==> src/rtl/xm_control_unit.sv <==
`default_nettype none
// ============================================================================
// Module   : xm_control_unit
// Purpose  : Multi-cycle sequencer for the X-Makina datapath. Decodes the
//            latched instruction word, drives every datapath strobe/select
//            and runs the external memory request/acknowledge handshake.
//            One instruction at a time: FETCH -> DECODE -> EXEC | MEM.
// Revision : 1.0  initial release
// ----------------------------------------------------------------------------
// Ports
//   clk_i          in   1     system clock, rising edge
//   arst_i         in   1     asynchronous reset, active-low
//   ir_i           in   WORD  instruction register contents
//   status_i       in   WORD  status register, [0]=C [1]=Z [2]=N [3]=V
//   badMem_i       in   1     address decoder fault for current address
//   memAck_i       in   1     memory completes current request this cycle
//   memReq_o       out  1     memory request valid
//   memWe_o        out  1     request is a write
//   pcWr_o .. flagsWr_o  out  1  datapath write strobes
//   byteOp_o       out  1     byte-wide operation
//   pcSel_o        out  1     0 = PC+2, 1 = PC+branch offset
//   aluBSel_o      out  2     0 = register B, 1 = constant
//   adrSel_o       out  2     0 = idle, 1 = PC, 2 = address register,
//                             3 = address register + offset
//   statWrMode_o   out  2     status write mode (no status-writing class
//                             exists in this ISA subset, held at 0)
//   regWrMode_o    out  2     0 = word write, 1 = byte write
//   regWrSel_o     out  3     0 = none, 1 = ALU, 2 = PC (link), 3 = IMM,
//                             4 = MEM
//   regWrAdr_o     out  3     register file write address
//   regAdrA_o      out  3     register file read port A (dst / data reg)
//   regAdrB_o      out  3     register file read port B (src / addr reg)
//   aluOp_o        out  4     ALU operation
//   flagsEn_o      out  4     flag update enables {V,N,Z,C}
//   fault_o        out  1     sticky memory fault, core halted
// ============================================================================
module xm_control_unit #(
  parameter int WORD = 16
) (
  input  logic            clk_i,
  input  logic            arst_i,
  input  logic [WORD-1:0] ir_i,
  input  logic [WORD-1:0] status_i,
  input  logic            badMem_i,
  input  logic            memAck_i,
  output logic            memReq_o,
  output logic            memWe_o,
  output logic            pcWr_o,
  output logic            regWr_o,
  output logic            memEn_o,
  output logic            irWr_o,
  output logic            statWr_o,
  output logic            flagsWr_o,
  output logic            byteOp_o,
  output logic            pcSel_o,
  output logic [1:0]      aluBSel_o,
  output logic [1:0]      adrSel_o,
  output logic [1:0]      statWrMode_o,
  output logic [1:0]      regWrMode_o,
  output logic [2:0]      regWrSel_o,
  output logic [2:0]      regWrAdr_o,
  output logic [2:0]      regAdrA_o,
  output logic [2:0]      regAdrB_o,
  output logic [3:0]      aluOp_o,
  output logic [3:0]      flagsEn_o,
  output logic            fault_o
);

  // State encoding
  localparam logic [2:0] S_RST    = 3'd0;
  localparam logic [2:0] S_FETCH  = 3'd1;
  localparam logic [2:0] S_DECODE = 3'd2;
  localparam logic [2:0] S_EXEC   = 3'd3;
  localparam logic [2:0] S_MEM    = 3'd4;
  localparam logic [2:0] S_FAULT  = 3'd5;

  // Instruction classes, ir_i[15:13]
  localparam logic [2:0] C_BL   = 3'b000;
  localparam logic [2:0] C_BR   = 3'b001;
  localparam logic [2:0] C_ALU  = 3'b010;
  localparam logic [2:0] C_MOVI = 3'b011;

  // Select encodings (0 is always the idle value)
  localparam logic [1:0] ADR_PC    = 2'd1;
  localparam logic [1:0] ADR_REG   = 2'd2;
  localparam logic [1:0] ADR_OFF   = 2'd3;
  localparam logic [1:0] ALUB_REG  = 2'd0;
  localparam logic [1:0] ALUB_CONST = 2'd1;
  localparam logic [2:0] WRS_ALU   = 3'd1;
  localparam logic [2:0] WRS_PC    = 3'd2;
  localparam logic [2:0] WRS_IMM   = 3'd3;
  localparam logic [2:0] WRS_MEM   = 3'd4;
  localparam logic [3:0] ALU_MOV   = 4'hC;
  localparam logic [2:0] LINK_REG  = 3'd5;

  logic [2:0] r_state;
  logic [2:0] w_next;
  logic       w_cond;
  logic [2:0] w_class;
  logic       w_unused;

  assign w_class  = ir_i[15:13];
  // Only the four condition flags of the status word are consumed here.
  assign w_unused = ^status_i[WORD-1:4];

  // Branch condition evaluation
  always_comb begin
    w_cond = 1'b0;
    case (ir_i[12:10])
      3'd0: w_cond =  status_i[1];   // EQ
      3'd1: w_cond = ~status_i[1];   // NE
      3'd2: w_cond =  status_i[0];   // CS
      3'd3: w_cond = ~status_i[0];   // CC
      3'd4: w_cond =  status_i[2];   // MI
      3'd5: w_cond = ~status_i[2];   // PL
      3'd6: w_cond =  status_i[3];   // VS
      default: w_cond = 1'b1;        // AL
    endcase
  end

  always_ff @(posedge clk_i or negedge arst_i) begin
    if (!arst_i) begin
      r_state <= S_RST;
    end else begin
      r_state <= w_next;
    end
  end

  // Outputs are decoded from the state (and, on ack cycles, the handshake
  // inputs) so that reset forces every output to zero asynchronously.
  always_comb begin
    w_next       = r_state;
    memReq_o     = 1'b0;
    memWe_o      = 1'b0;
    pcWr_o       = 1'b0;
    regWr_o      = 1'b0;
    memEn_o      = 1'b0;
    irWr_o       = 1'b0;
    statWr_o     = 1'b0;
    flagsWr_o    = 1'b0;
    byteOp_o     = 1'b0;
    pcSel_o      = 1'b0;
    aluBSel_o    = 2'd0;
    adrSel_o     = 2'd0;
    statWrMode_o = 2'd0;
    regWrMode_o  = 2'd0;
    regWrSel_o   = 3'd0;
    regWrAdr_o   = 3'd0;
    regAdrA_o    = 3'd0;
    regAdrB_o    = 3'd0;
    aluOp_o      = 4'd0;
    flagsEn_o    = 4'd0;
    fault_o      = 1'b0;

    // Register addresses are valid once the instruction word is latched.
    if (r_state == S_DECODE || r_state == S_EXEC || r_state == S_MEM) begin
      regAdrA_o  = ir_i[2:0];
      regAdrB_o  = ir_i[5:3];
      regWrAdr_o = ir_i[2:0];
    end

    case (r_state)
      S_RST: begin
        w_next = S_FETCH;
      end

      S_FETCH: begin
        memReq_o = 1'b1;
        memEn_o  = 1'b1;
        adrSel_o = ADR_PC;
        // A decoder fault wins over a simultaneous acknowledge.
        if (badMem_i) begin
          w_next = S_FAULT;
        end else if (memAck_i) begin
          irWr_o = 1'b1;
          pcWr_o = 1'b1;
          w_next = S_DECODE;
        end
      end

      S_DECODE: begin
        // Classes 1xx are all memory accesses.
        w_next = ir_i[15] ? S_MEM : S_EXEC;
      end

      S_EXEC: begin
        w_next = S_FETCH;
        case (w_class)
          C_BL: begin
            regWr_o    = 1'b1;
            regWrSel_o = WRS_PC;
            regWrAdr_o = LINK_REG;
            pcWr_o     = 1'b1;
            pcSel_o    = 1'b1;
          end
          C_BR: begin
            pcWr_o  = w_cond;
            pcSel_o = w_cond;
          end
          C_ALU: begin
            aluOp_o     = ir_i[11:8];
            aluBSel_o   = ir_i[7] ? ALUB_CONST : ALUB_REG;
            byteOp_o    = ir_i[6];
            regWr_o     = 1'b1;
            regWrSel_o  = WRS_ALU;
            regWrMode_o = {1'b0, ir_i[6]};
            flagsWr_o   = 1'b1;
            // MOV leaves the flags untouched.
            flagsEn_o   = (ir_i[11:8] == ALU_MOV) ? 4'b0000 : 4'b1111;
          end
          C_MOVI: begin
            regWr_o    = 1'b1;
            regWrSel_o = WRS_IMM;
          end
          default: begin
          end
        endcase
      end

      S_MEM: begin
        memReq_o = 1'b1;
        memEn_o  = 1'b1;
        memWe_o  = ir_i[13];                   // ST / STR
        byteOp_o = ir_i[6];
        adrSel_o = ir_i[14] ? ADR_OFF : ADR_REG; // LDR / STR use offset
        if (badMem_i) begin
          w_next = S_FAULT;
        end else if (memAck_i) begin
          if (!ir_i[13]) begin
            regWr_o     = 1'b1;
            regWrSel_o  = WRS_MEM;
            regWrMode_o = {1'b0, ir_i[6]};
          end
          w_next = S_FETCH;
        end
      end

      S_FAULT: begin
        fault_o   = 1'b1;
        regAdrA_o = 3'd0;
        w_next    = S_FAULT;
      end

      default: begin
        w_next = S_RST;
      end
    endcase
  end

endmodule
`default_nettype wire
==> config.mk <==
export PLATFORM = asap7
export DESIGN_NAME = xm_control_unit
export DESIGN_NICKNAME = d
export VERILOG_FILES = /design/src/rtl/xm_control_unit.sv
export SDC_FILE = /design/constraint.sdc
export NUM_CORES = 1
export LEC_CHECK = 0
export BUFFER_PORTS_ARGS = -buffer_cell BUFx4_ASAP7_75t_R
export CORE_MARGIN = 2
export CORE_UTILIZATION = 37
export CORNER = BC
export CTS_CLUSTER_DIAMETER = 15
export DETAILED_ROUTE_END_ITERATION = 8
export HOLD_SLACK_MARGIN = 15.0
export PLACE_DENSITY = 0.8
export SLEW_MARGIN = 5
export SYNTH_ARGS = -nofsm -noshare
export SYNTH_HDL_FRONTEND = slang
export SYNTH_SLANG_ARGS = --single-unit
==> constraint.sdc <==
# times in ps, capacitances in fF
create_clock -name clk_i -period 200 [get_ports clk_i]
set_input_delay 20 -clock clk_i [delete_from_list [all_inputs] [get_ports clk_i]]
set_output_delay 20 -clock clk_i [all_outputs]
set_load 0.5 [all_outputs]
==> results of run 1 <==
[repair_timing]
item	4_1_cts	5_1_grt
gates cloned	1	0
hold buffers	2	1
gates resized for setup	6	10
setup endpoints to repair	16	12
setup buffers	5	1
hold endpoints to repair	3	2
pin swaps	3	2
[synth_stat cells (2+ instances only)]
cell and number:
OA211x2 2, DFFASRHQNx1 3, OR4x1 2, OR3x1 3, BUFx6f 3, INVx1 5, NOR2x1 3, AO21x1 8
AND2x2 18, AND2x4 3, BUFx2 9, OR2x2 3, OA21x2 3, AND3x1 6, NAND2x1 2
[power by group through the flow]
stage                     registers, uW  clock network [uW]  logic (uW)
final                              17.1                37.8        33.6
after global routing               17.1                39.7        35.1
after CTS                          17.1                38.1        32.9
after detailed placement           17.4                   0        31.6
after global placement             17.4                   0        31.1
after floorplan                    17.4                   0        12.4
[worst max-delay path, cell delays in order (launching register included)]
cell         delay [ps]
DFFASRHQNx1          46
BUFx6f               18
OR4x1                29
NOR2x1               11
OA31x2               23
OR2x2                16
BUFx6f               11
[area by class of cell]
cell class / instances / area [um^2]
Multi-Input combinational cell: 64 / 7.086
Timing Repair Buffer: 70 / 7.377
Inverter: 8 / 0.4520
Fill cell: 151 / 6.401
Clock buffer: 4 / 0.2916
Sequential cell: 3 / 1.137
Tap cell: 36 / 1.050
Tie cell: 8 / 0.3499
[routing by layer]
| metal | vias to the layer above | share of wire, % | global-route usage, % | wire [um] |
|---|---|---|---|---|
| M7 | - | 0 | 0 | 0 |
| M2 | 511 | 33 | 9.840 | 117 |
| M1 | 413 | - | - | - |
| M6 | 0 | 0 | 0 | 0 |
| M4 | 29 | 15 | 2.446 | 52 |
| M5 | 0 | 7.8 | 2.944 | 28 |
| M3 | 87 | 44 | 9.295 | 159 |
[through the flow]
step                setup WS [ps]  cell area [um^2]  std cells  utilization (%)  TNS (ps)
global placement            13.38             15.73        179            65.16         0
finish                     0.5445             17.74        193            73.49         0
CTS                       -0.5781             17.06        191            70.65    -1.734
global route               -4.003             17.74        193            73.49    -18.22
floorplan                   29.28             9.696         95                -         0
detailed placement          11.86             15.73        179            65.16         0
[worst paths after layout]
check                             end       start  depth (start not counted)
max reg2reg                r_state[0]  r_state[2]                          7
min reg2reg                r_state[2]  r_state[0]                          2
min in group asynchronous  r_state[1]      arst_i                          4
max                            pcWr_o  r_state[1]                          6
max in group asynchronous  r_state[2]      arst_i                          4
min                        r_state[2]    ir_i[15]                          2
[kinds of logic after synthesis]
logic type | after synthesis | share of synthesized area, %
buffers and inverters | 21 | 17.31
xor gates and xnor gates | 2 | 3.555
DFF | 3 | 12.06
and+or+nand+nor | 45 | 48.22
AOI/OAI and AO/OA | 16 | 17.93
other | 2 | 0.9274
==> qor.csv, run 1 <==
stage,metric,value,unit
cells_and_area,drive_gt1_share,73.89,%
sta,rsz0062_at_grt,true,
cells_and_area,diodes,0,
sta,clock.fmax,5014,MHz
worst_setup_path,r2r_slack,28,ps
pwr,finalPower,88.50,uW
logic_synthesis,yosys.cell_types.count,31,
floorplanning,core_area,24.14,um^2
pwr,p_comb_share,37.9,%
logic_synthesis,ys_ff_latch,3,
routing,drc,0,
floorplanning,die-area,81.88,um^2
placed_design,place_hpwl,306.1,um
cells_and_area,regMostFlops,r_state,
routing,postRouteAntennaNets,0,
pwr,power_density,4988,nW/um^2
sta,fin_crit_sh,99.73,%
pwr,vdd_drop_max,2.810,mV
sta,finalHoldViolCount,0,
floorplanning,num_rows,18,
routing,wl_per_cell,1.855,um
logic_synthesis,yosys-top-cells-area,"AND2x2 17%, DFFASRHQNx1 12%, AO21x1 7.4%",
grt,grt_overflow_total,0,
min_path,hp-class,in -> reg,
cells_and_area,reg_top3,r_state x3,
grt,grt_pass1_vias,976,
cts,cts_tree,built,
pwr,cellInternalPower,63.56,uW
worst_setup_path,worstPathArrival,179,ps
cells_and_area,final_common_cell,BUFx4,
logic_synthesis,synth_area,9.433,um^2
cts,path_clk_slew,7,ps
sta,hold_ws,20.22,ps
cts,htree_levels,1,
sta,maxSlewHeadroom,89.60,%
cells_and_area,syn_to_final_growth,88.10,%
worst_setup_path,cp_max_fo,3,
flow_run,cap_violations,0,
grt,grt_usage,4.982,%
floorplanning,ioPinCount,75,
logic_synthesis,syn_area_per_cell,0.1060,um^2
sta,period_minus_slack,199.5,ps
cts,cts_num_sinks,3,
routing,vias,1040,
logic_synthesis,synth_top_area_share,16.69,%
cts,cts_made_buffers,3,
routing,drt-initial-drc-count,3,
cts,clk_latency,25,ps
pwr,p_leak,0.01510,uW
sta,setup_viol,0,
worst_setup_path,start_kind,flop,
worst_setup_path,cp.required,180,ps
logic_synthesis,yosysTopAreaCell,AND2x2,
floorplanning,start_util,39.07,%
placed_design,numPortBuffers,57,
cells_and_area,fin_nets,194,
cts,clockBufferDepth,2,
grt,grt_pass1_wl,511,um
floorplanning,die_y,9.049,um
pwr,p_switching,24.93,uW
sta,fin_skew,0.9787,ps
logic_synthesis,synth_cells,89,
floorplanning,die_x,9.049,um
run_status,outcome,"complete, no violations",
pwr,p_sw_share,28.17,%
cells_and_area,largest_register_ffs,3,
cells_and_area,final_cell_mix,"55 x BUFx4, 18 x AND2x2, 8 x AO21x1, 7 x BUFx2",
worst_setup_path,crit_path_end_kind,output port,
routing,wl,358,um
pwr,pwr-share-seq,19.3,%
logic_synthesis,ys_seq_area_share,12.06,%
routing,via_per_inst,5.389,
grt,grt_max_degree,10,
sta,maxSlewViolCount,0,
cts,root_buffer,BUFx2,
logic_synthesis,yosysWarnings,1,
logic_synthesis,ys.flop_type,DFFASRHQNx1,
pwr,pwr-share-clk,42.7,%
worst_setup_path,critPathKind,reg -> out,
placed_design,routabilityCongestion,0.4927,
sta,tightestPinTransition,33.29,ps
logic_synthesis,synthArstFlopShare,100.0,%
routing,first_pass_iters,2,
(Power assumes the default switching activity.)
==> run 2: changes to the inputs <==
Settings changed: CORE_ASPECT_RATIO from default to 1.4, SKIP_CTS_REPAIR_TIMING from default to 1.
==> run 2 against run 1 <==
The run now ends with negative setup slack unresolved. First-iteration DRC count grew 67%. Final area grew 0.25%. Wire length fell by 1.7%. Register-to-register slack better by 9 ps. Sequential share of layout area is essentially flat. Setup slack worse by 4.1 ps. Clock skew increased by 0.22 ps. Worst hold slack got worse by 0.47 ps. Critical path depth stayed put.
==> qor.csv, run 2 (synthesized netlist as in run 1, its figures left out) <==
stage,metric,value,unit
routing,drt-initial-drc-count,5,
floorplanning,die_x,8.267,um
placed_design,routabilityCongestion,0.5539,
cts,root_buffer,BUFx2,
floorplanning,start_util,39.50,%
cells_and_area,final_common_cell,BUFx4,
routing,first_pass_iters,2,
routing,postRouteAntennaNets,0,
floorplanning,die_y,9.974,um
pwr,p_comb_share,37.5,%
pwr,p_switching,25.59,uW
cts,cts_made_buffers,3,
worst_setup_path,cp_max_fo,5,
pwr,finalPower,89.16,uW
cts,clockBufferDepth,2,
cells_and_area,reg_top3,r_state x3,
worst_setup_path,start_kind,flop,
sta,maxSlewHeadroom,86.05,%
cells_and_area,syn_to_final_growth,88.57,%
sta,setup_viol,2,
cells_and_area,finish.instance_area,17.79,um^2
worst_setup_path,cp.required,180,ps
routing,wl_per_cell,1.751,um
grt,grt_usage,4.837,%
grt,grt_overflow_total,0,
sta,period_minus_slack,203.5,ps
cts,cts_tree,built,
sta,fin_skew,1.197,ps
grt,grt_max_degree,13,
grt,grt_pass1_vias,982,
sta,finalHoldViolCount,0,
cts,cts_num_sinks,3,
floorplanning,ioPinCount,75,
pwr,pwr-share-clk,43.3,%
cells_and_area,fin_nets,196,
pwr,pwr-share-seq,19.2,%
cells_and_area,drive_gt1_share,73.58,%
placed_design,placed_area,15.91,um^2
cells_and_area,largest_register_ffs,3,
sta,fin_tns_setup,-5.939,ps
pwr,power_density,5013,nW/um^2
floorplanning,num_rows,21,
routing,wl,352,um
sta,tightestPinTransition,44.65,ps
pwr,cellInternalPower,63.56,uW
placed_design,place_hpwl,307.3,um
pwr,p_sw_share,28.70,%
worst_setup_path,crit_start,r_state[1],
worst_setup_path,reg2reg_from,r_state[0],
min_path,hp-class,in -> reg,
sta,clock.fmax,4913,MHz
worst_setup_path,critPathKind,reg -> out,
cts,clk_latency,26,ps
sta,maxSlewViolCount,0,
floorplanning,die-area,82.46,um^2
run_status,failed_checks,negative setup slack,
worst_setup_path,crit_path_end_kind,output port,
cts,path_clk_slew,8,ps
sta,fin_crit_sh,101.8,%
routing,via_per_inst,5.090,
grt,grt_pass1_wl,507,um
routing,vias,1023,
floorplanning,core_area,23.88,um^2
cells_and_area,regMostFlops,r_state,
cells_and_area,final_core_util,74.48,%
run_status,outcome,"finished, violations left",
pwr,vdd_drop_max,2.805,mV
cells_and_area,diodes,0,
pwr,p_leak,0.01493,uW
min_path,hold_start,ir_i[15],
worst_setup_path,worstPathArrival,184,ps
placed_design,numPortBuffers,57,
cells_and_area,final_cell_mix,"53 x BUFx4, 17 x AND2x2, 9 x BUFx3, 8 x AO21x1, 7 x BUFx2",
cts,htree_levels,1,
routing,drc,0,
sta,rsz0062_at_grt,true,
sta,finalWorstSetupSlack,-3.537,ps
flow_run,cap_violations,0,
## run 2: final cells by class
class / instances / area (um^2)
Inverter: 8 / 0.4520
Sequential cell: 3 / 1.137
Tap cell: 42 / 1.225
Multi-Input combinational cell: 64 / 6.984
Timing Repair Buffer: 72 / 7.348
Tie cell: 8 / 0.3499
Clock buffer: 4 / 0.2916
Fill cell: 145 / 6.094
## run 2: path summary, 6_finish.rpt
kind | endpoint | slack, ps | cells past startpoint
max | pcWr_o | -4 | 6
min | r_state[2] | 20 | 2
max reg2reg | r_state[0] | 37 | 6
min reg2reg | r_state[1] | 68 | 2
max in group asynchronous | r_state[2] | 162 | 4
min in group asynchronous | r_state[0] | 26 | 4
## run 2: worst max-delay path, stage by stage, from the launching register on
cell and delay, ps:
DFFASRHQNx1 47, BUFx6f 19, OR4x1 31, NOR2x1 11, OA31x2 23, OR2x2 15, BUFx6f 11
## run 2: routing by layer
metal / track usage [%] / wire (um) / up-vias
M4: 2.348 / 40 / 33
M3: 9.742 / 167 / 79
M2: 8.478 / 114 / 494
M7: 0 / 0 / -
M6: 0 / 0 / 0
M1: - / - / 417
M5: 3.042 / 30 / 0
## run 2: per-stage QoR
stage                     cells  setup WS [ps]  hold WS (ps)
after CTS                   189         -15.81        -9.799
after global placement      185          13.36         17.54
after floorplan              95          29.28         3.097
after global routing        201         -7.893         18.62
after detailed placement    185          12.72         17.97
final                       201         -3.537         19.75
## run 2: power groups by stage
stage / clock, uW / combinational, uW / sequential, uW
2_1_floorplan: 0 / 12.4 / 17.4
3_3_place_gp: 0 / 31.1 / 17.4
3_5_place_dp: 0 / 31.6 / 17.4
4_1_cts: 39.0 / 31.6 / 17.1
5_1_grt: 40.7 / 34.9 / 17.1
6_report: 38.6 / 33.4 / 17.1
==> run 3: changes to the inputs <==
Settings changed: SETUP_SLACK_MARGIN from default to 20.0.
==> run 3 against run 2 <==
The run still ends with negative setup slack unresolved. Register-to-register slack worse by 7 ps. Die area stayed put. Sequential share of layout area is 0.43 points lower. Wire length is 10% higher. Via count is 5.9% higher. Setup slack worse by 1.1 ps. Fmax fell by 0.52%. Combinational power grew 2%. Critical path type unchanged.
==> qor.csv, run 3 (synthesized netlist as in run 1, its figures left out) <==
stage,metric,value,unit
sta,finalWorstSetupSlack,-4.601,ps
worst_setup_path,cp_max_fo,5,
floorplanning,num_rows,21,
floorplanning,start_util,39.50,%
routing,drt-m2-wl,125,um
worst_setup_path,start_kind,flop,
sta,maxSlewViolCount,0,
sta,fin_skew,1.403,ps
cells_and_area,regArea,1.137,um^2
sta,fin_crit_sh,102.3,%
pwr,p_comb_share,37.7,%
routing,drt-initial-drc-count,5,
routing,wl_per_cell,1.902,um
worst_setup_path,crit_path_end_kind,output port,
worst_setup_path,cp.required,180,ps
routing,dr_wl_m4,43,um
min_path,hp-class,in -> reg,
placed_design,routabilityCongestion,0.5539,
sta,fin_tns_setup,-10.81,ps
sta,setup_viol,3,
cts,cts_tree,built,
cts,clk_latency,26,ps
cells_and_area,num-fill-cells,121,
cells_and_area,fin_nets,199,
sta,period_minus_slack,204.6,ps
pwr,p_switching,27.05,uW
pwr,vdd_drop_max,2.810,mV
floorplanning,ioPinCount,75,
routing,first_pass_iters,2,
cts,htree_levels,1,
cells_and_area,final_cell_mix,"39 x BUFx4, 16 x BUFx6f, 11 x AND2x2, 11 x BUFx3, 10 x AND2x4",
cts,cts_num_sinks,3,
grt,grt_usage,4.837,%
cells_and_area,instances_no_fill,204,
routing,postRouteAntennaNets,0,
cells_and_area,drive_gt1_share,74.07,%
pwr,p_sw_share,29.84,%
cells_and_area,multi_input_area,7.436,um^2
routing,via_per_inst,5.309,
pwr,p_leak,0.01722,uW
cells_and_area,reg_top3,r_state x3,
cells_and_area,syn_to_final_growth,102.3,%
cts,clockBufferDepth,2,
grt,grt_max_degree,13,
cells_and_area,final_common_cell,BUFx4,
floorplanning,die_y,9.974,um
floorplanning,die-area,82.46,um^2
cells_and_area,finish.instance_area,19.09,um^2
cts,cts_made_buffers,3,
sta,clock.fmax,4888,MHz
worst_setup_path,critPathTopFamily,simple AND/OR/NAND/NOR gates,
routing,dr_wl_m3,193,um
placed_design,dp_cells,185,
sta,rsz0062_at_grt,true,
routing,wl,388,um
worst_setup_path,cpMostUsedCell,BUFx6f,
cts,path_clk_slew,8,ps
routing,vias,1083,
placed_design,placed_area,15.91,um^2
run_status,failed_checks,negative setup slack,
pwr,cellInternalPower,63.58,uW
grt,grt_overflow_total,0,
worst_setup_path,crit_path_top_delay_cell,DFFASRHQNx1,
worst_setup_path,path_cells,BUFx6f -> OR4x1 -> NOR2x1 -> OA31x2 -> OR2x2 -> BUFx6f,
worst_setup_path,path_buf_inv,2,
grt,grt_pass1_vias,982,
pwr,pwr-share-clk,43.4,%
grt,grt_pass1_wl,507,um
worst_setup_path,max_stage_delay,47,ps
floorplanning,die_x,8.267,um
sta,tightestPinTransition,44.38,ps
placed_design,post-place-ws,12.72,ps
sta,maxSlewHeadroom,86.13,%
placed_design,numPortBuffers,57,
pwr,power_density,4749,nW/um^2
cells_and_area,largest_register_ffs,3,
cts,root_buffer,BUFx2,
flow_run,cap_violations,0,
worst_setup_path,worstPathArrival,185,ps
cells_and_area,diodes,0,
run_status,outcome,"finished, violations left",
placed_design,place_hpwl,307.3,um
floorplanning,core_area,23.88,um^2
pwr,pwr-share-seq,18.9,%
cells_and_area,regMostFlops,r_state,
pwr,finalPower,90.64,uW
sta,finalHoldViolCount,0,
routing,drc,0,
worst_setup_path,critPathKind,reg -> out,
## run 3: final cells by class
type | count | share of cell area (%)
clock buffer | 4 | 1.528
tap | 42 | 6.417
sequential | 3 | 5.959
multi-input combinational | 64 | 38.96
tie | 8 | 1.833
timing repair buffer | 75 | 42.93
inverter | 8 | 2.368
## run 3: per-layer routing
layer	GRT usage [%]	part of all wire, %	vias up
M1	-	-	424
M2	8.478	32	534
M3	9.742	50	93
M4	2.348	11	32
M5	3.042	6.7	0
M6	0	0	0
M7	0	0	-
## run 3: worst reg2reg max path, stage delays in order, from the launching register on
cell and delay, ps:
DFFASRHQNx1 57, INVx5 10, BUFx6f 14, AND2x4 15
AND4x2 26, BUFx3 15, INVx2 4, OA211x2 25
## run 3: power by group through the flow
stage / combinational (uW) / sequential (uW) / clock, uW
after floorplan: 12.4 / 17.4 / 0
after global placement: 31.1 / 17.4 / 0
after detailed placement: 31.6 / 17.4 / 0
after CTS: 31.6 / 17.1 / 39.0
after global routing: 35.6 / 17.1 / 41.9
final: 34.2 / 17.1 / 39.3
## run 3: per-stage QoR
stage               utilization, %  hold WS (ps)
global route                 79.91         18.52
floorplan                        -         3.097
global placement             66.61         17.54
finish                       79.91         19.74
CTS                          67.83        -9.799
detailed placement           66.61         17.97
## run 3: path summary, 6_finish.rpt
| path | start | to | slack, ps | cells after the start |
|---|---|---|---|---|
| setup / recovery | r_state[1] | pcWr_o | -5 | 6 |
| hold / removal | ir_i[15] | r_state[2] | 20 | 2 |
| setup reg to reg | r_state[0] | r_state[0] | 30 | 7 |
| hold reg to reg | r_state[2] | r_state[1] | 68 | 2 |
| max in group asynchronous | arst_i | r_state[2] | 162 | 4 |
| min in group asynchronous | arst_i | r_state[0] | 26 | 4 |
